<file path="src/rtl/lvda_disc_pkg.sv">
// Shared types and default sizing for the LVDA discrete-input register set.
package lvda_disc_pkg;

    typedef enum logic {
        IDLE,
        SHIFT
    } di_state_t;

    localparam int unsigned DI_NUM_DEF   = 12;
    localparam int unsigned DI_FILT_DEF  = 3;
    localparam int unsigned DI_WORD_BITS = 26;

endpackage

</file>
<file path="src/rtl/di_filter.sv">
// One discrete input: 2-flop synchronizer followed by a sampled debounce filter.
module di_filter
    import lvda_disc_pkg::*;
#(
    parameter int unsigned FILT_LEN = DI_FILT_DEF
) (
    input  logic SIM_CLK,
    input  logic SIM_RST,
    input  logic DI,
    input  logic SMPL,
    output logic DIF
);

    localparam logic [3:0] CntLast = 4'(FILT_LEN - 1);

    logic       meta_q;
    logic       ds_q;
    logic [3:0] cnt_q, cnt_d;
    logic       dif_q, dif_d;

    // Any sample that agrees with the held state restarts the count, so bounces are rejected.
    always_comb begin
        cnt_d = cnt_q;
        dif_d = dif_q;
        if (SMPL) begin
            if (ds_q == dif_q) begin
                cnt_d = '0;
            end else if (cnt_q == CntLast) begin
                dif_d = ~dif_q;
                cnt_d = '0;
            end else begin
                cnt_d = cnt_q + 4'd1;
            end
        end
    end

    always_ff @(posedge SIM_CLK or negedge SIM_RST) begin
        if (!SIM_RST) begin
            meta_q <= 1'b0;
            ds_q   <= 1'b0;
            cnt_q  <= '0;
            dif_q  <= 1'b0;
        end else begin
            meta_q <= DI;
            ds_q   <= meta_q;
            cnt_q  <= cnt_d;
            dif_q  <= dif_d;
        end
    end

    assign DIF = dif_q;

endmodule

</file>
<file path="src/rtl/disc_in_regs.sv">
// Discrete-input register set: filtered inputs, snapshot on read, LSB-first serial shift-out.
// Optional change interrupt (DIINT/DIPEND) is built only when DI_INTERRUPT_EN is defined.
module disc_in_regs
    import lvda_disc_pkg::*;
#(
    parameter int unsigned NUM_DI    = DI_NUM_DEF,
    parameter int unsigned FILT_LEN  = DI_FILT_DEF,
    parameter int unsigned WORD_BITS = DI_WORD_BITS
) (
    input  logic              SIM_CLK,
    input  logic              SIM_RST,
    input  logic [NUM_DI-1:0] DI,
    input  logic              SMPL,
    input  logic              DIRD,
    input  logic              Y1,
    output logic              DIS,
    output logic              DIBSY,
    output logic [NUM_DI-1:0] DIF
`ifdef DI_INTERRUPT_EN
    ,
    output logic              DIINT,
    output logic              DIPEND
`endif
);

    localparam int unsigned        CntW    = $clog2(WORD_BITS + 1);
    localparam logic [CntW-1:0]    LastBit = CntW'(WORD_BITS - 1);

    di_state_t             state_q, state_d;
    logic [WORD_BITS-1:0]  sr_q, sr_d, sr_load;
    logic [CntW-1:0]       bitcnt_q, bitcnt_d;

    for (genvar i = 0; i < NUM_DI; i++) begin : g_filt
        di_filter #(
            .FILT_LEN (FILT_LEN)
        ) u_filt (
            .SIM_CLK (SIM_CLK),
            .SIM_RST (SIM_RST),
            .DI      (DI[i]),
            .SMPL    (SMPL),
            .DIF     (DIF[i])
        );
    end

    always_comb begin
        state_d  = state_q;
        sr_d     = sr_q;
        bitcnt_d = bitcnt_q;
        sr_load  = '0;
        sr_load[NUM_DI-1:0] = DIF;
        unique case (state_q)
            IDLE: begin
                // Load takes priority over a coincident Y1; no shift on the load cycle.
                if (DIRD) begin
                    sr_d     = sr_load;
                    bitcnt_d = '0;
                    state_d  = SHIFT;
                end
            end
            SHIFT: begin
                if (Y1) begin
                    sr_d     = sr_q >> 1;
                    bitcnt_d = bitcnt_q + CntW'(1);
                    if (bitcnt_q == LastBit) begin
                        state_d = IDLE;
                    end
                end
            end
        endcase
    end

    always_ff @(posedge SIM_CLK or negedge SIM_RST) begin
        if (!SIM_RST) begin
            state_q  <= IDLE;
            sr_q     <= '0;
            bitcnt_q <= '0;
        end else begin
            state_q  <= state_d;
            sr_q     <= sr_d;
            bitcnt_q <= bitcnt_d;
        end
    end

    assign DIBSY = (state_q == SHIFT);
    assign DIS   = DIBSY & sr_q[0];

`ifdef DI_INTERRUPT_EN
    logic              load;
    logic              toggle;
    logic [NUM_DI-1:0] dif_prev_q;
    logic              int_q;
    logic              pend_q;

    assign load   = (state_q == IDLE) && DIRD;
    assign toggle = |(DIF ^ dif_prev_q);

    // A change seen in the same cycle as a read load keeps the pending flag set.
    always_ff @(posedge SIM_CLK or negedge SIM_RST) begin
        if (!SIM_RST) begin
            dif_prev_q <= '0;
            int_q      <= 1'b0;
            pend_q     <= 1'b0;
        end else begin
            dif_prev_q <= DIF;
            int_q      <= toggle;
            pend_q     <= toggle | (pend_q & ~load);
        end
    end

    assign DIINT  = int_q;
    assign DIPEND = pend_q;
`endif

endmodule

</file>
<file path="config.mk">
export PLATFORM = asap7
export DESIGN_NAME = disc_in_regs
export DESIGN_NICKNAME = d
export VERILOG_FILES = /design/src/rtl/lvda_disc_pkg.sv /design/src/rtl/di_filter.sv /design/src/rtl/disc_in_regs.sv
export SDC_FILE = /design/constraint.sdc
export NUM_CORES = 1
export LEC_CHECK = 0
export BUFFER_PORTS_ARGS = -buffer_cell BUFx4_ASAP7_75t_R
export CAP_MARGIN = 20
export CORE_AREA = 1 1 15.9 19.1
export CORNER = WC
export CTS_CLUSTER_SIZE = 10
export DETAILED_ROUTE_END_ITERATION = 8
export DIE_AREA = 0 0 16.9 20.1
export PLACE_DENSITY = 0.46
export SLEW_MARGIN = 40
export SYNTH_ARGS = -nofsm -noshare
export SYNTH_HDL_FRONTEND = slang
export SYNTH_HIERARCHICAL = 1
export SYNTH_MINIMUM_KEEP_SIZE = 0
export SYNTH_SLANG_ARGS = --single-unit
</file>
<file path="constraint.sdc">
# times in ps, capacitances in fF
create_clock -name SIM_CLK -period 851 [get_ports SIM_CLK]
set_clock_uncertainty 20 [all_clocks]
set_input_delay 127.65 -clock SIM_CLK [delete_from_list [all_inputs] [get_ports SIM_CLK]]
set_output_delay 127.65 -clock SIM_CLK [all_outputs]
set_load 5 [all_outputs]
</file>
Word-level counts from Yosys, hierarchy flattened
Cells that the tools add are included.
{"block": "word_totals", "ff_bits": 116, "input_bits": 17, "out_inout_bits": 14, "elab_cells": 164}
{"block": "op_classes", "add_sub_neg": 13, "eq_ne": 27, "muxes": 34, "bitwise": 26, "reduce_logical": 13}
{"op": "2-to-1 mux 4 bit", "n": 24}
{"op": "2-to-1 mux 26 bit", "n": 2}
{"op": "one-hot mux 26 bit (2 select lines)", "n": 1}
{"op": "adder 4 x 1 -> 4 bit (second input constant)", "n": 12}
{"op": "equality test 4 x 2 -> 1 bit (second input constant)", "n": 12}
{"op": "AND reduction 3 bit", "n": 12}
{"op": "inverter 1 bit", "n": 25}
{"op": "equality test 1 bit", "n": 12}
{"op": "2-to-1 mux 5 bit", "n": 2}
{"op": "one-hot mux 5 bit (2 select lines)", "n": 1}
{"op": "adder 5 x 1 -> 5 bit (second input constant)", "n": 1}
{"op": "equality test 5 bit (second input constant)", "n": 1}
{"op": "!= test 2 bit (second input constant)", "n": 2}
{"op": "2-to-1 mux 1 bit", "n": 3}
{"op": "one-hot mux 1 bit (2 select lines)", "n": 1}
{"op": "AND reduction 2 bit", "n": 1}
{"op": "bitwise AND 1 bit", "n": 1}

Longest topological paths before layout
Gate-level depths: netlist of run 1.
{"block": "depth", "ltp_word": 4, "ltp_mapped": 5, "depth_no_buf": 4}

By module
Netlist of run 1, hierarchy kept.
{"module": "di_filter", "instances": 12, "cells_each": 35, "area_each_um2": 5.176}
{"module": "disc_in_regs", "instances": 1, "cells_each": 110, "area_each_um2": 16.300}

Worst setup path before layout of run 1
OpenSTA, ideal clock, no wires.
{"block": "synth_timing", "path_kind": "register -> output", "from": "register state_q (netlist: DIBSY)", "to": "output port DIS", "arrival_ps": 243.6, "t_required_ps": 703.4, "slack_ps": 459.8, "path_stages_with_launch": 5, "n_path_buf": 3, "cell_sequence": "DFFASRHQNx1 > BUFx6f > BUFx6f > BUFx3 > NOR2x1"}
{"block": "synth_between", "elab_chain_len": 1}
{"element": "start: declaration", "line": "disc_in_regs.sv:29", "rtl": "di_state_t state_q, state_d;"}
{"element": "start signal: assignment", "line": "disc_in_regs.sv:78", "rtl": "state_q <= state_d;"}
{"element": "bitwise AND 1 bit", "line": "disc_in_regs.sv:85", "rtl": "assign DIS = DIBSY & sr_q[0];"}
{"element": "end: declaration", "line": "disc_in_regs.sv:16", "rtl": "output logic DIS,"}
Every way passes these cells.

Final worst setup path of run 1
{"block": "layout_timing", "from": "register state_q (netlist: DIBSY)", "to": "output port DIBSY"}
{"element": "end: declaration", "line": "disc_in_regs.sv:17", "rtl": "output logic DIBSY,"}
No word-level cell between the ends.

==> out/qor.txt, run 1 <==
DR iter-0 viols -> 139
Worst-path clk slew -> 43 ps
Area Growth Syn to Fin -> 14.8%
worst reg-to-reg setup slack -> 455 ps
crit path kind -> reg -> out
leading area contributor after synthesis -> DFFASRHQNx1
Setup WS pre-CTS -> 402 ps
post-synthesis compound-gate area fraction -> 19.8%
largest net degree at the start of global routing -> 55
share of cells above drive strength 1 -> 23.7%
Req. time, crit path -> 703 ps
GRT Total Usage -> 5.03%
hold buffer count at CTS -> 0
clock tree root buffer cell -> BUFx4
DR vias/cell -> 6.38
DIE WIDTH -> 16.9 um
CTS tree -> built
fillers -> 1257
Placer Congestion -> 0.542
IO Port Bufs -> 30
Netlist Area Pre-Place -> 78.4 um2
crit end category -> output pin
DRT antenna net count -> 0
DIE AREA -> 340 um2
Synth top area share -> 49.3%
largest family of logic cells by synthesized area -> simple AND/OR/NAND/NOR gates
Ports -> 31
DRT Pass-1 Iters -> 3
grt ovf -> 0
XOR/XNOR share of the synthesized area -> 2.68%
Mapped Cells -> 530
Post-Route Setup TNS -> 0 ps
final hold viol count -> 0
TritonCTS buffer count -> 9
CTS Sinks -> 102
Hold Path Class -> in -> async
Resize count post-CTS -> 0
worst-skew pair later-pin latency -> 98 ps
Rows -> 66
Hold WS -> 11.5 ps
vias -> 4983
setup bufs post-CTS -> 0
Final period util -> 61.1%
Power Total -> 0.411 mW
final setup margin -> 331 ps
Power Density -> 4570 nW/um2
drt total wl -> 1340 um
Ant. Diodes -> 0
P_leak -> 782 nW
Slew HR -> 50.7%
Mean Syn Cell Area -> 0.148 um2
Starting Density -> 29.6%
outcome -> complete, no violations
Final Net Count -> 663
Peak VDD IR -> 995 uV
DRC viols -> 0
Cell Area, Placed -> 88.0 um2
register area share after synthesis -> 49.3%
Worst Path Max Fanout -> 44
Yosys reg bits -> 102
Tmin final -> 520 ps
vias in the first global route -> 4766
post-DR wirelength/cell -> 1.72 um
first-pass GRT wire length -> 2250 um
Max Cap Viol -> 0
Final setup viols -> 0
Slew Limit Fails -> 0
DP HPWL -> 940 um
die height -> 20.1 um
simple-gate share of the synthesized area -> 20.4%
Startpoint Class -> flop
largest cells by area after synthesis -> DFFASRHQNx1 (49%), AOI21x1 (5.4%), INVx1 (4.3%)
worst slew pin tran -> 158 ps
RSZ-0062 raised after global routing -> no
Adder-Cell Fraction of Synth Area -> 0%
Final Instance Area -> 90.0 um2
WP data arrival -> 372 ps
area of the core -> 265 um2
FMAX -> 1920 MHz
Yosys cell types -> 33
most frequent cells in the layout -> DFFASRHQNx1 (102), TIEHIx1 (102), INVx1 (77)
yosys warns -> 44
CTS max path bufs -> 2
CTS H-tree lvls -> 3
synth_stat cells:
cell type,count
OR2x2,25
OA21x2,22
AO22x1,1
AND5x1,15
AOI21x1,36
AND4x2,12
TIEHIx1,13
BUFx2,5
AND2x2,1
INVx1,77
OA22x2,1
XOR2x1,12
INVx2,2
OAI21x1,24
AO32x1,13
OA211x2,11
NOR2x2,12
OR5x1,1
AO21x1,15
NOR2x1,18
NOR3x1,1
OR4x1,2
AND2x4,1
BUFx12f,1
BUFx3,13
OA31x2,1
BUFx6f,2
DFFASRHQNx1,102
AND3x1,37
AO31x2,1
AO21x2,14
NAND2x1,23
OR3x1,16
per-stage QoR:
stage                     utilization [%]  cells
after global placement               33.1    763
after CTS                            33.8    779
after detailed placement             33.3    765
after floorplan                         -    619
final                                34.0    781
after global routing                 34.0    781
layer usage:
metal,up-vias,part of all wire [%],routed length [um],track usage (%)
M7,-,0,0,0
M6,0,0,0,0
M5,0,3.1,42,1.80
M4,32,4.5,60,1.40
M3,137,52,699,10.2
M2,2914,40,541,11.2
M1,1900,-,-,-
sequential cells by signal (all words and copies together), names as in the netlist:
signal and cells:
sr_q 12, g_filt.u_filt/cnt_q 48, g_filt.u_filt/ds_q 12, bitcnt_q 5, g_filt.u_filt/meta_q 12, DIBSY 1, g_filt.u_filt/DIF 12
cells by family (layout without fill, tap and decap cells):
family | count (synthesis) | after routing
AND/OR/NAND/NOR | 164 | 164
AO/OA/AOI/OAI | 139 | 139
flip-flops | 102 | 102
buffers and inverters | 100 | 130
other | 13 | 102
XOR/XNOR | 12 | 12
cell type report:
class / count / area [um2] / share of cell area [%]
sequential: 102 / 38.7 / 43.0
multi-input combinational: 315 / 33.6 / 37.4
tie: 102 / 4.46 / 4.96
timing repair buffer: 37 / 4.36 / 4.84
tap: 132 / 3.85 / 4.28
inverter: 79 / 3.48 / 3.87
clock buffer: 11 / 1.33 / 1.47
clock inverter: 3 / 0.219 / 0.243
critical path, cell delays in order, from the launching register on:
cell,delay [ps]
DFFASRHQNx1,88
BUFx5,77
INVx2,46
BUFx4,62
where the power goes:
part | total, mW | switching (mW) | internal [mW]
registers | 0.186 | 0.0451 | 0.141
logic | 0.165 | 0.0820 | 0.0825
clock network | 0.0600 | 0.0361 | 0.0239
total | 0.411 | 0.163 | 0.248
final timing paths:
| check | startpoint | depth (start not counted) | endpoint |
|---|---|---|---|
| worst max-delay path | DIBSY | 3 | DIBSY |
| worst min-delay path | SIM_RST | 1 | g_filt[11].u_filt/cnt_q[1] |
| worst max register to register | DIBSY | 4 | sr_q[1] |
| worst min register to register | g_filt[5].u_filt/meta_q | 1 | g_filt[5].u_filt/ds_q |
| max in group asynchronous | SIM_RST | 3 | g_filt[3].u_filt/cnt_q[0] |
| min in group SIM_CLK | DI[2] | 1 | g_filt[2].u_filt/meta_q |
No activity file was read; power rests on OpenSTA's default activity.
==> run 2: changes to the inputs <==
==> constraint.sdc (replaced) <==
# times in ps, capacitances in fF
create_clock -name SIM_CLK -period 540 [get_ports SIM_CLK]
set_clock_uncertainty 20 [all_clocks]
set_input_delay 81 -clock SIM_CLK [delete_from_list [all_inputs] [get_ports SIM_CLK]]
set_output_delay 81 -clock SIM_CLK [all_outputs]
set_load 5 [all_outputs]
==> run 2 against run 1 <==
Effect of this change:
- critical path type unchanged
- critical path depth did not move
- cell area rose by 3.1%
- worst hold slack worse by 0.60 ps
- sequential share of layout area is 1.3 points lower
- highest routed layer unchanged
- cell count is 4.2% higher
- sequential cell count stayed put
- power is 61% higher
- setup slack got worse by 220 ps
- wire length down 0.22%
==> out/qor.txt, run 2 (same netlist as run 1, synthesis figures left out) <==
DR vias/cell -> 6.35 (-0.45%)
largest net degree at the start of global routing -> 69 (+25%)
Area Growth Syn to Fin -> 18.3%
Slew Limit Fails -> 0 (unchanged)
Setup WS pre-CTS -> 118 ps (-283 ps)
Slew HR -> 61.9% (+11 points)
outcome -> complete, no violations
Max Cap Viol -> 0 (unchanged)
CTS tree -> built
Reg with most FFs -> g_filt.u_filt/cnt_q
IO Port Bufs -> 30 (unchanged)
vias in the first global route -> 4783 (+0.36%)
final setup margin -> 107 ps (-224 ps)
worst-skew pair later-pin latency -> 98 ps (about the same)
Tmin final -> 433 ps
CTS H-tree lvls -> 3 (unchanged)
Resize count post-CTS -> 0 (unchanged)
DIE AREA -> 340 um2 (unchanged)
Power Total -> 0.661 mW (+61%)
die height -> 20.1 um (unchanged)
fillers -> 1285 (+2.2%)
crit path kind -> reg -> out
CTS Sinks -> 102 (unchanged)
most frequent cells in the layout -> DFFASRHQNx1 (102), TIEHIx1 (102), INVx1 (77)
DRT antenna net count -> 0 (unchanged)
Req. time, crit path -> 439 ps (-264 ps)
Final setup viols -> 0 (unchanged)
worst slew pin tran -> 122 ps (-35.7 ps)
DIE WIDTH -> 16.9 um (unchanged)
Final period util -> 80.1%
GRT Total Usage -> 5.04% (+0.011 points)
grt ovf -> 0 (unchanged)
TritonCTS buffer count -> 9 (unchanged)
Post-Route Setup TNS -> 0 ps (unchanged)
vias -> 5170 (+3.8%)
DRC viols -> 0 (unchanged)
area of the core -> 265 um2 (unchanged)
Peak VDD IR -> 1410 uV (+41%)
Worst-path clk slew -> 42 ps (about the same)
WP data arrival -> 332 ps (-40 ps)
first-pass GRT wire length -> 2250 um (+0.18%)
share of cells above drive strength 1 -> 27.4% (+3.7 points)
drt total wl -> 1340 um (-0.22%)
P_leak -> 824 nW (+5.4%)
Rows -> 66 (unchanged)
CTS max path bufs -> 2 (unchanged)
Worst Path Max Fanout -> 9 (-80%)
DRT Pass-1 Iters -> 4 (+1)
Startpoint Class -> flop
Final Net Count -> 694 (+4.7%)
DR iter-0 viols -> 159 (+14%)
Starting Density -> 29.6% (unchanged)
Ports -> 31 (unchanged)
number of flip-flops in the largest register -> 48 (unchanged)
Power Density -> 7120 nW/um2 (+56%)
Ant. Diodes -> 0 (unchanged)
Placer Congestion -> 0.544 (+0.33%)
RSZ-0062 raised after global routing -> no
FMAX -> 2310 MHz
Hold Path Class -> in -> reg
post-DR wirelength/cell -> 1.65 um (-4.3%)
clock tree root buffer cell -> BUFx4
final hold viol count -> 0 (unchanged)
worst reg-to-reg setup slack -> 123 ps (-332 ps)
DP HPWL -> 948 um (+0.78%)
crit end category -> output pin
[run 2: critical path, cell delays in order (launching register included)]
cell and delay [ps]:
DFFASRHQNx1 97, BUFx2 56, NOR2x1 28, BUFx4 52
[run 2: path summary, 6_finish.rpt]
| path | startpoint | to | cells past startpoint |
|---|---|---|---|
| max | DIBSY | DIS | 3 |
| max in group asynchronous | SIM_RST | g_filt[7].u_filt/cnt_q[2] | 4 |
| min reg2reg | g_filt[3].u_filt/meta_q | g_filt[3].u_filt/ds_q | 1 |
| min in group asynchronous | SIM_RST | g_filt[10].u_filt/DIF | 3 |
| max reg2reg | DIBSY | bitcnt_q[4] | 6 |
| min | SMPL | g_filt[11].u_filt/cnt_q[1] | 3 |
[run 2: cell type report]
cell class	count	area [um2]	area share, %
flip-flops and latches	102	38.7	41.7
multi-input cells	315	33.6	36.3
repair buffers	68	6.81	7.34
tie cells	102	4.46	4.81
well taps	132	3.85	4.15
inverters	79	3.48	3.76
clock buffers	14	1.69	1.82
clock inverters	2	0.160	0.173
[run 2: through the flow]
step           hold slack [ps]  util (%)  cells  area [um2]
2_1_floorplan             32.8         -    619        82.3
5_1_grt                   2.99      35.1    814        92.8
4_1_cts                   7.91      34.8    812        92.1
6_report                  10.9      35.1    814        92.8
3_5_place_dp              47.8      33.3    768        88.2
3_3_place_gp              47.4      33.1    766        87.7
[run 2: what timing repair did]
action                                  CTS  global route
hold buffers                             26             0
hold endpoints to repair                 19             0
setup buffers                             2             0
endpoints found under the setup margin    1             0
[run 2: layer usage]
metal / vias up / GRT usage, % / wire, um
M7: - / 0 / 0
M6: 0 / 0 / 0
M5: 0 / 1.91 / 47
M4: 40 / 1.40 / 68
M3: 163 / 10.3 / 699
M2: 3001 / 11.0 / 524
M1: 1966 / - / -
[run 2: where the power goes]
group          internal, mW  switching (mW)
clock network        0.0458          0.0573
registers             0.222          0.0709
logic                 0.133           0.131
==> run 3: changes to the inputs <==
==> constraint.sdc (replaced) <==
# times in ps, capacitances in fF
create_clock -name SIM_CLK -period 430 [get_ports SIM_CLK]
set_clock_uncertainty 20 [all_clocks]
set_input_delay 64.5 -clock SIM_CLK [delete_from_list [all_inputs] [get_ports SIM_CLK]]
set_output_delay 64.5 -clock SIM_CLK [all_outputs]
set_load 5 [all_outputs]
==> run 3 against run 2 <==
Effect of this change:
- power up 25%
- utilization up 0.23 points
- clock power up 21%
- setup slack worse by 80 ps
- critical endpoint unchanged
- highest routed layer unchanged
==> out/qor.txt, run 3 (same netlist as run 1, synthesis figures left out) <==
crit path kind -> reg -> out
vias in the first global route -> 4787 (+0.084%)
Bufs and invs on worst path -> 2 (unchanged)
TritonCTS buffer count -> 9 (unchanged)
share of cells above drive strength 1 -> 29.1% (+1.7 points)
grt ovf -> 0 (unchanged)
crit path max-delay cell type -> DFFASRHQNx1
clock tree root buffer cell -> BUFx4
Crit path max-delay family -> flip-flops
FMAX -> 2480 MHz
Ports -> 31 (unchanged)
Final setup viols -> 0 (unchanged)
DR vias/cell -> 6.21 (-2.3%)
Hold Path Class -> in -> async
GRT Total Usage -> 5.03% (-0.0059 points)
logic gate share of total power -> 40.2% (+0.2 points)
Req. time, crit path -> 346 ps (-94 ps)
Worst-path clk slew -> 47 ps (+4 ps)
CTS Sinks -> 102 (unchanged)
Worst Path Max Fanout -> 9 (unchanged)
die height -> 20.1 um (unchanged)
Switching Power -> 0.328 mW (+27%)
Startpoint Class -> flop
final hold viol count -> 0 (unchanged)
WP data arrival -> 318 ps (-14 ps)
post-DR wirelength/cell -> 1.64 um (-0.61%)
fillers -> 1277 (-0.62%)
CTS H-tree lvls -> 3 (unchanged)
Setup WS pre-CTS -> 65.1 ps (-53.2 ps)
Tmin final -> 403 ps
DRC viols -> 0 (unchanged)
vias -> 5152 (-0.35%)
CTS tree -> built
Final period util -> 93.6%
IO Port Bufs -> 30 (unchanged)
DRT Pass-1 Iters -> 5 (+1)
CTS max path bufs -> 2 (unchanged)
Crit path largest cell delay -> 106 ps (+9 ps)
DR iter-0 viols -> 183 (+15%)
DIE AREA -> 340 um2 (unchanged)
Power Density -> 8830 nW/um2 (+24%)
crit end category -> output pin
Ant. Diodes -> 0 (unchanged)
P_leak -> 833 nW (+1.0%)
DIE WIDTH -> 16.9 um (unchanged)
Rows -> 66 (unchanged)
Reg with most FFs -> g_filt.u_filt/cnt_q
Placer Congestion -> 0.574 (+5.5%)
Sw Share -> 39.8% (+0.57 points)
number of flip-flops in the largest register -> 48 (unchanged)
first-pass GRT wire length -> 2240 um (-0.71%)
r2r worst-path depth -> 5 (-1)
Max Cap Viol -> 0 (unchanged)
Reg2Reg Capture Point -> bitcnt_q[0]
Area Growth Syn to Fin -> 19.1%
worst reg-to-reg setup slack -> 57 ps (-66 ps)
outcome -> complete, no violations
Peak VDD IR -> 1800 uV (+28%)
DP HPWL -> 947 um (about the same)
CP Launch Point -> DIBSY
Slew HR -> 62.8% (+0.91 points)
design internal power -> 0.496 mW (+24%)
Seq pwr share -> 44.6% (+0.2 points)
RSZ-0062 raised after global routing -> no
Slew Limit Fails -> 0 (unchanged)
final setup margin -> 27.4 ps (-80.0 ps)
drt total wl -> 1360 um (+1.3%)
most frequent cells in the layout -> DFFASRHQNx1 (102), TIEHIx1 (102), INVx1 (77)
Post-Route Setup TNS -> 0 ps (unchanged)
worst-skew pair later-pin latency -> 99 ps (about the same)
DRT antenna net count -> 0 (unchanged)
Final Net Count -> 710 (+2.3%)
worst-path cell chain -> BUFx6f > NOR2x1 > BUFx4
worst slew pin tran -> 119 ps (-2.91 ps)
Starting Density -> 29.6% (unchanged)
clock share of power -> 15.1% (-0.5 points)
worst reg2reg startpoint -> DIBSY
area of the core -> 265 um2 (unchanged)
largest net degree at the start of global routing -> 39 (-43%)
## run 3: worst min-delay path: cells and delay by family
| family | cells | cell delay (ps) |
|---|---|---|
| buffers and inverters | 3 | 116 |
## run 3: area by class of cell
type / count / area [um2] / share of cell area [%]
Sequential cell: 102 / 38.7 / 41.4
Tie cell: 102 / 4.46 / 4.78
Clock buffer: 12 / 1.37 / 1.47
Multi-Input combinational cell: 315 / 33.6 / 36.0
Inverter: 79 / 3.48 / 3.73
Tap cell: 132 / 3.85 / 4.12
Clock inverter: 4 / 0.350 / 0.375
Timing Repair Buffer: 84 / 7.54 / 8.07
## run 3: what timing repair did
action	CTS	global route
hold endpoints to repair	52	0
setup endpoints to repair	1	2
setup buffers	1	4
cloned	1	0
hold buffers	39	0
## run 3: power by group through the flow
stage	clock [mW]	sequential, mW	combinational (mW)
after floorplan	0	0.364	0.290
after global placement	0	0.374	0.323
after detailed placement	0	0.374	0.328
after CTS	0.128	0.369	0.334
after global routing	0.135	0.375	0.351
final	0.125	0.368	0.331
## run 3: how the worst max path moves through the flow
| stage | end | slack (ps) | cells after the start |
|---|---|---|---|
| final | DIS | 27 | 3 |
| after CTS | DIBSY | 7 | 3 |
| after global routing | DIS | 5 | 3 |
| after detailed placement | sr_q[1] | 65 | 4 |
| after floorplan | DIS | 102 | 4 |
| after global placement | sr_q[1] | 67 | 4 |
## run 3: metrics by stage
step / util (%) / instances / cell area, um2 / hold slack (ps) / power (mW)
6_report: 35.3 / 830 / 93.4 / 11.5 / 0.824
3_5_place_dp: 33.4 / 769 / 88.3 / 48.3 / 0.702
3_3_place_gp: 33.4 / 769 / 88.3 / 47.6 / 0.697
2_1_floorplan: - / 619 / 82.3 / 16.3 / 0.654
4_1_cts: 35.2 / 826 / 93.0 / 9.61 / 0.831
5_1_grt: 35.3 / 830 / 93.4 / 6.81 / 0.861
## run 3: metal layers
metal,vias up,routed length [um],GRT usage [%]
M3,158,683,9.91
M2,2961,569,11.5
M1,1996,-,-
M7,-,0,0
M4,37,64,1.57
M6,0,0,0
M5,0,41,1.73
